[src/rtl/lane_sum_sequencer.sv]
// lane_sum_sequencer: steps the mux select through every lane and accumulates the returned values.
// Define LANE_PIPE_REG_EN to register mux_in, which adds a DRAIN state and one cycle of latency.
module lane_sum_sequencer #(
    parameter int DATA_W    = 2,
    parameter int NUM_LANES = 6,
    parameter int SEL_W     = 3,
    parameter int ACC_W     = 5
) (
    input  logic              CLK,
    input  logic              RST,
    input  logic              start,
    input  logic              stall,
    input  logic [DATA_W-1:0] mux_in,
    output logic [SEL_W-1:0]  sel,
    output logic [ACC_W-1:0]  sum,
    output logic              done,
    output logic              busy
);
    typedef enum logic [1:0] {IDLE, SCAN, DRAIN, DONE} state_t;
`ifdef LANE_PIPE_REG_EN
    localparam state_t SCAN_EXIT = DRAIN;
`else
    localparam state_t SCAN_EXIT = DONE;
`endif
    state_t state, state_d;
    logic [SEL_W-1:0] cnt;
    logic [ACC_W-1:0] acc, acc_nxt;
    logic last, step;
    assign last = cnt == SEL_W'(NUM_LANES - 1);
    assign step = state == SCAN && !stall;
    assign sel  = state == SCAN ? cnt : '0;
    assign done = state == DONE;
    assign busy = state == SCAN || state == DRAIN;
    always_comb begin
        state_d = state;
        case (state)
            IDLE:    state_d = start ? SCAN : IDLE;
            SCAN:    state_d = step && last ? SCAN_EXIT : SCAN;
            DRAIN:   state_d = DONE;
            default: state_d = IDLE;
        endcase
    end
    always_ff @(posedge CLK or negedge RST) begin
        if (!RST) state <= IDLE;
        else      state <= state_d;
    end
`ifdef LANE_PIPE_REG_EN
    // The tag marks a lane that was actually selected; stalled cycles leave no tag.
    logic [DATA_W-1:0] pipe_val;
    logic pipe_vld;
    assign acc_nxt = acc + ACC_W'(pipe_val);
    always_ff @(posedge CLK or negedge RST) begin
        if (!RST) begin
            pipe_val <= '0;
            pipe_vld <= 1'b0;
        end else begin
            pipe_val <= mux_in;
            pipe_vld <= step;
        end
    end
`else
    assign acc_nxt = acc + ACC_W'(mux_in);
`endif
    always_ff @(posedge CLK or negedge RST) begin
        if (!RST) begin
            cnt <= '0;
            acc <= '0;
            sum <= '0;
        end else if (state == IDLE && start) begin
            cnt <= '0;
            acc <= '0;
        end else begin
            if (step && !last) cnt <= cnt + SEL_W'(1);
`ifdef LANE_PIPE_REG_EN
            if (pipe_vld) acc <= acc_nxt;
            if (state == DRAIN) sum <= acc_nxt;
`else
            if (step) acc <= acc_nxt;
            if (step && last) sum <= acc_nxt;
`endif
        end
    end
endmodule

[config.mk]
export PLATFORM = asap7
export DESIGN_NAME = lane_sum_sequencer
export DESIGN_NICKNAME = d
export VERILOG_FILES = /design/src/rtl/lane_sum_sequencer.sv
export SDC_FILE = /design/constraint.sdc
export NUM_CORES = 1
export LEC_CHECK = 0
export BUFFER_PORTS_ARGS = -buffer_cell BUFx2_ASAP7_75t_R
export CORE_UTILIZATION = 57
export CORNER = WC
export CTS_BUF_LIST = BUFx16f_ASAP7_75t_R
export CTS_CLUSTER_DIAMETER = 20
export CTS_CLUSTER_SIZE = 10
export DETAILED_ROUTE_END_ITERATION = 6
export MAX_ROUTING_LAYER = M5
export PLACE_DENSITY_LB_ADDON = 0.2
export SLEW_MARGIN = 30
export SYNTH_ARGS = -nofsm -noshare
export SYNTH_HDL_FRONTEND = slang
export SYNTH_SLANG_ARGS = --single-unit
[constraint.sdc]
# times in ps, capacitances in fF
create_clock -name CLK -period 730 [get_ports CLK]
set_input_delay 36.5 -clock CLK [delete_from_list [all_inputs] [get_ports CLK]]
set_output_delay 36.5 -clock CLK [all_outputs]
set_load 0.5 [all_outputs]
==> results of run 1 <==
-- cell usage in the layout (no fill, tap or decap), drive strengths merged --
master and instances:
AND2 3, AND3 10, AND4 2, AND5 1, AO21 4, AO31 1
AO32 1, AOI21 3, BUF 18, DFFASRHQN 15, FA 1, INV 16
NAND2 4, NOR2 3, OA21 4, OA211 1, OAI21 4, OAI22 3
OR3 4, OR5 1, TIEHI 15, XNOR2 2, XOR2 1
-- final timing paths --
path                       cells past startpoint  endpoint  slack, ps
min reg2reg                                    1    sum[2]         84
max in group asynchronous                      1    acc[0]        706
max reg2reg                                    7    sum[4]        305
min in group CLK                               3    acc[0]         45
max                                            7    sum[4]        305
min                                            1    cnt[1]       -0.5
-- worst max-delay path, stage by stage (launching register included) --
cell	delay (ps)
DFFASRHQNx1	99
INVx1	27
AND2x2	37
FAx1	64
OR3x1	69
XNOR2x1	41
AND3x1	34
AOI21x1	19
-- stage by stage --
stage          hold WS, ps  setup WS (ps)    power, W
2_1_floorplan        8.252          329.7  0.00009053
3_3_place_gp         55.09          322.0  0.00009869
3_5_place_dp         55.62          309.9  0.00009999
4_1_cts              1.135          303.6   0.0001310
5_1_grt              3.930          289.3   0.0001350
6_report           -0.4861          305.1   0.0001307
-- cells by family (layout without fill, tap and decap cells) --
logic type,Yosys count,after routing,share of synthesized area
compound gates,21,21,0.1968
xor+xnor,3,3,0.03868
fa+ha+maj,1,1,0.01593
buf+inv,20,34,0.09670
flops,15,15,0.4437
other cells,1,15,0.003413
simple gates,28,28,0.2048
-- state kept, by name, summed over array words and instances (netlist names) --
register  cells
acc           5
cnt           3
sum           5
state         2
-- layer usage --
metal | vias up | track usage | share of wire
M1 | 334 | - | -
M2 | 489 | 0.1353 | 0.33
M3 | 57 | 0.1414 | 0.53
M4 | 14 | 0.02138 | 0.095
M5 | 0 | 0.02786 | 0.041
M6 | 0 | - | 0
M7 | - | - | 0
-- layout make-up --
type                       count  area share
tap                           34     0.06199
clock buffer                   3     0.06016
multi-input combinational     53      0.3655
inverter                      15     0.04376
sequential                    15      0.3555
timing repair buffer          15     0.06837
clock inverter                 1    0.003646
tie                           15     0.04102
-- power by group --
| part | total (W) | internal, W | switching, W | leakage (nW) |
|---|---|---|---|---|
| Sequential | 0.0000427 | 0.0000318 | 0.0000109 | 35.3 |
| Combinational | 0.0000573 | 0.0000300 | 0.0000272 | 94.1 |
| Clock | 0.0000307 | 0.0000225 | 0.00000819 | 21.9 |
==> impl_metrics.yaml, run 1 <==
outcome:
  status: "finished with violations"
  violations: "negative hold slack"
cells_and_area:
  diodes: 0
  final_cells: 151
  nets: 125
  layout-drive-gt1-share: 0.3162
  final_cell_area_um2: 15.99
  utilization: 0.7417
  nFillCells: 102
  seq_area_um2: 5.686
  syn2layout_area_growth_pct: 24.80
  multi_input_area_um2: 5.847
critical_path:
  path_class: "flop to flop"
  start_kind: "flop"
  crit_start: "acc[0]"
  worstPathRequired_ps: 746
  critPathCaptureType: "flop"
  crit_path_max_fanout: 6
  arrival_ps: 441
  rr_startpoint: "acc[0]"
synth:
  synth.most_common_cell: "DFFASRHQNx1"
  ys_types: 30
  ys_seq_area_frac: 0.4437
  syn_inst: 89
  async_flop_share: 1.000
  syn_area_per_cell_um2: 0.1440
  ys.flop_type: "DFFASRHQNx1"
  ys_ff_latch: 15
  synth_commonest_cells: "DFFASRHQNx1 (15), INVx1 (14), AND3x1 (8)"
  synth_area_leaders: "DFFASRHQNx1 (44%), AND3x1 (5.5%), INVx1 (4.8%), OAI21x1 (3.6%), OAI22x1 (3.4%)"
  synth_top_area_share: 0.4437
  syn_area_um2: 12.82
  synth-warning-count: 1
  yosys.area.top_type: "DFFASRHQNx1"
clock_network:
  cts_resized: 0
  cts_buffer_depth: 2
  clk-insertion-delay-late_ps: 50
  clock-sinks: 15
  cts_tree: "built"
  htree_levels: 1
  numCtsBuffers: 3
  cts.clk_slew.worst_paths_ps: 14
  root_buffer: "BUFx16f"
  cts.hold.buffers_added: 0
  cts_setup_buffers: 0
sta:
  rsz0062_at_grt: "false"
  final_max_slew_viol_count: 0
  slew_headroom: 0.4444
  setup_tns_ps: 0
  setup_viol: 0
  min_period_over_period: 0.5820
  worstMarginPinSlew_ps: 177.8
  max_freq_ghz: 2.354
  fin_hold_ws_ps: -0.4861
  hold_viol_final: 2
  period_needed_ps: 424.9
  finalClockSkew_ps: 1.991
power_and_ir_drop:
  power.density_nw_per_um2: 8170
  vdd_drop_max_mv: 4.027
  leakagePower_nw: 151.4
place:
  dp_hpwl_um: 165.1
  portBuffers: 15
  placed_area_um2: 14.97
  gp_congestion: 0.5150
  placed_cells: 147
floorplan:
  ios: 16
  dieHeight_um: 6.741
  fp.dieArea_um2: 45.44
  coreArea_um2: 21.56
  die_x_um: 6.741
  start_util: 0.5943
  rows: 17
detailed_routing:
  routedWlPerCell_um: 1.470
  wl_m3_um: 117
  via_per_inst: 5.921
  drc_errors: 0
  wl_m2_um: 73
  first_pass_iters: 2
  via_count: 894
  drtAntennaViolNets: 0
  drt_iter0_markers: 10
  totalWireLength_um: 222
  dr_wl_m4_um: 21
global_route:
  grtUsageTotal: 0.08726
  grt_pass1_wl_um: 366
  grt_pass1_vias: 852
  grt_max_degree: 16
  overflow: 0
worst_hold_path:
  hp-class: "input port to asynchronous set/reset pin"
job:
  drv_cap: 0
(Power assumes the default switching activity.)
==> run 2, diff against run 1 <==
CORE_UTILIZATION = 55   (was 57)
clock period = 410 ps   (was 730 ps; I/O delays follow)
==> run 2 against run 1 <==
- the flow now finishes without violations
- register-to-register slack worse by 280 ps
- maximum frequency grew 9.1%
- final area increased by 2.7%
- routed wire length is 2.7% higher
- setup slack lost 280 ps
- power grew 82%
- utilization is 1.2 points higher
- global-route usage hardly changed
- non-clock buffer count up 6
- critical endpoint unchanged
- highest routed layer unchanged
==> impl_metrics.yaml, run 2 (synthesis gave the netlist of run 1 again) <==
place:
  placed_cells: 152
  dp_slack_ps: 32.01
  portBuffers: 15
  gp_congestion: 0.4998
  dp_hpwl_um: 161.8
cells_and_area:
  layout_common_cells: "BUFx2 (21), DFFASRHQNx1 (15), TIEHIx1 (15)"
  nFillCells: 105
  final_common_cell: "BUFx2"
  seq_area_um2: 5.686
  syn2layout_area_growth_pct: 28.21
  utilization: 0.7533
  top_regs: "acc x5, sum x5, cnt x3"
  final_cells: 157
  layout-drive-gt1-share: 0.3496
  diodes: 0
  multi_input_area_um2: 5.847
  nets: 131
sta:
  slew_headroom: 0.5431
  setup_tns_ps: 0
  min_period_over_period: 0.9495
  rsz0062_at_grt: "false"
  worstMarginPinSlew_ps: 146.2
  period_needed_ps: 389.3
  max_freq_ghz: 2.569
  hold_viol_final: 0
  setup_ws_ps: 20.71
  final_max_slew_viol_count: 0
  finalClockSkew_ps: 1.976
  setup_viol: 0
job:
  drv_cap: 0
global_route:
  grt_pass1_wl_um: 371
  grt_pass1_vias: 828
  grtUsageTotal: 0.08736
  overflow: 0
  grt_max_degree: 16
detailed_routing:
  drt_iter0_markers: 5
  totalWireLength_um: 228
  drc_errors: 0
  drtAntennaViolNets: 0
  via_count: 931
  first_pass_iters: 2
  via_per_inst: 5.930
  routedWlPerCell_um: 1.452
floorplan:
  fp.dieArea_um2: 46.61
  start_util: 0.5876
  rows: 17
  ios: 16
  coreArea_um2: 21.81
  die_x_um: 6.827
  dieHeight_um: 6.827
clock_network:
  cts.clk_slew.worst_paths_ps: 13
  htree_levels: 1
  cts_buffer_depth: 2
  cts_tree: "built"
  clk-insertion-delay-late_ps: 50
  root_buffer: "BUFx16f"
  numCtsBuffers: 3
  clock-sinks: 15
critical_path:
  cpPeakStageDelay_ps: 94
  arrival_ps: 405
  crit_path_max_fanout: 3
  worstPathRequired_ps: 426
  critPathCaptureType: "flop"
  critical-path-slowest-cell: "DFFASRHQNx1"
  start_kind: "flop"
  worstPathCellList: "INVx1 > AND2x2 > FAx1 > OR3x1 > XNOR2x1 > AND3x1 > AOI21x1"
  path_class: "flop to flop"
outcome:
  status: "finished, final reports clean"
power_and_ir_drop:
  vdd_drop_max_mv: 7.516
  leakagePower_nw: 158.5
  power.density_nw_per_um2: 14490
  finalPower_w: 0.0002381
worst_hold_path:
  hp-class: "input port to asynchronous set/reset pin"
[run 2: critical path, delay by kind of cell (launching register included)]
kind,cells,cell delay (ps)
and+or+nand+nor,3,134
DFF,1,94
xor gates and xnor gates,1,42
adders and majority gates,1,38
buffers and inverters,1,29
AOI/OAI and AO/OA,1,18
[run 2: area by class of cell]
| type | instances | share of cell area |
|---|---|---|
| Inverter | 15 | 0.04259 |
| Sequential cell | 15 | 0.3461 |
| Tie cell | 15 | 0.03993 |
| Clock buffer | 3 | 0.05856 |
| Tap cell | 34 | 0.06034 |
| Multi-Input combinational cell | 53 | 0.3558 |
| Timing Repair Buffer | 21 | 0.09317 |
| Clock inverter | 1 | 0.003549 |
[run 2: worst paths after layout]
kind	start	endpoint	slack, ps	depth (start not counted)
setup / recovery	acc[0]	sum[4]	21	7
hold / removal	RST	acc[3]	6	2
setup reg to reg	acc[0]	sum[4]	21	7
hold reg to reg	sum[4]	sum[4]	83	1
max in group asynchronous	RST	state[0]	381	2
min in group CLK	mux_in[0]	acc[0]	30	3
[run 2: per-stage QoR]
step | instance area [um2] | hold WS (ps)
after global routing | 16.43 | 8.756
after CTS | 16.43 | 6.522
after detailed placement | 15.34 | 38.91
after floorplan | 13.43 | -7.748
final | 16.43 | 5.761
after global placement | 15.34 | 38.50
[run 2: per-layer routing]
layer	wire length, um	share of wire	track usage
M5	12	0.053	0.03024
M7	0	0	-
M4	22	0.096	0.01907
M2	79	0.35	0.1459
M6	0	0	-
M3	113	0.50	0.1336
[run 2: where the power goes]
part,internal [W],leakage (nW),switching (W),total (W)
clock network,0.0000400,21.9,0.0000143,0.0000543
logic,0.0000571,101,0.0000532,0.000110
registers,0.0000566,35.3,0.0000167,0.0000734
total,0.000154,159,0.0000843,0.000238
[run 2: what timing repair did]
action                                  CTS  global route
hold buffers                              1             0
endpoints found under the setup margin    0             0
hold endpoints to repair                 15             0
gates resized for setup                   0             0
setup buffers                             0             0
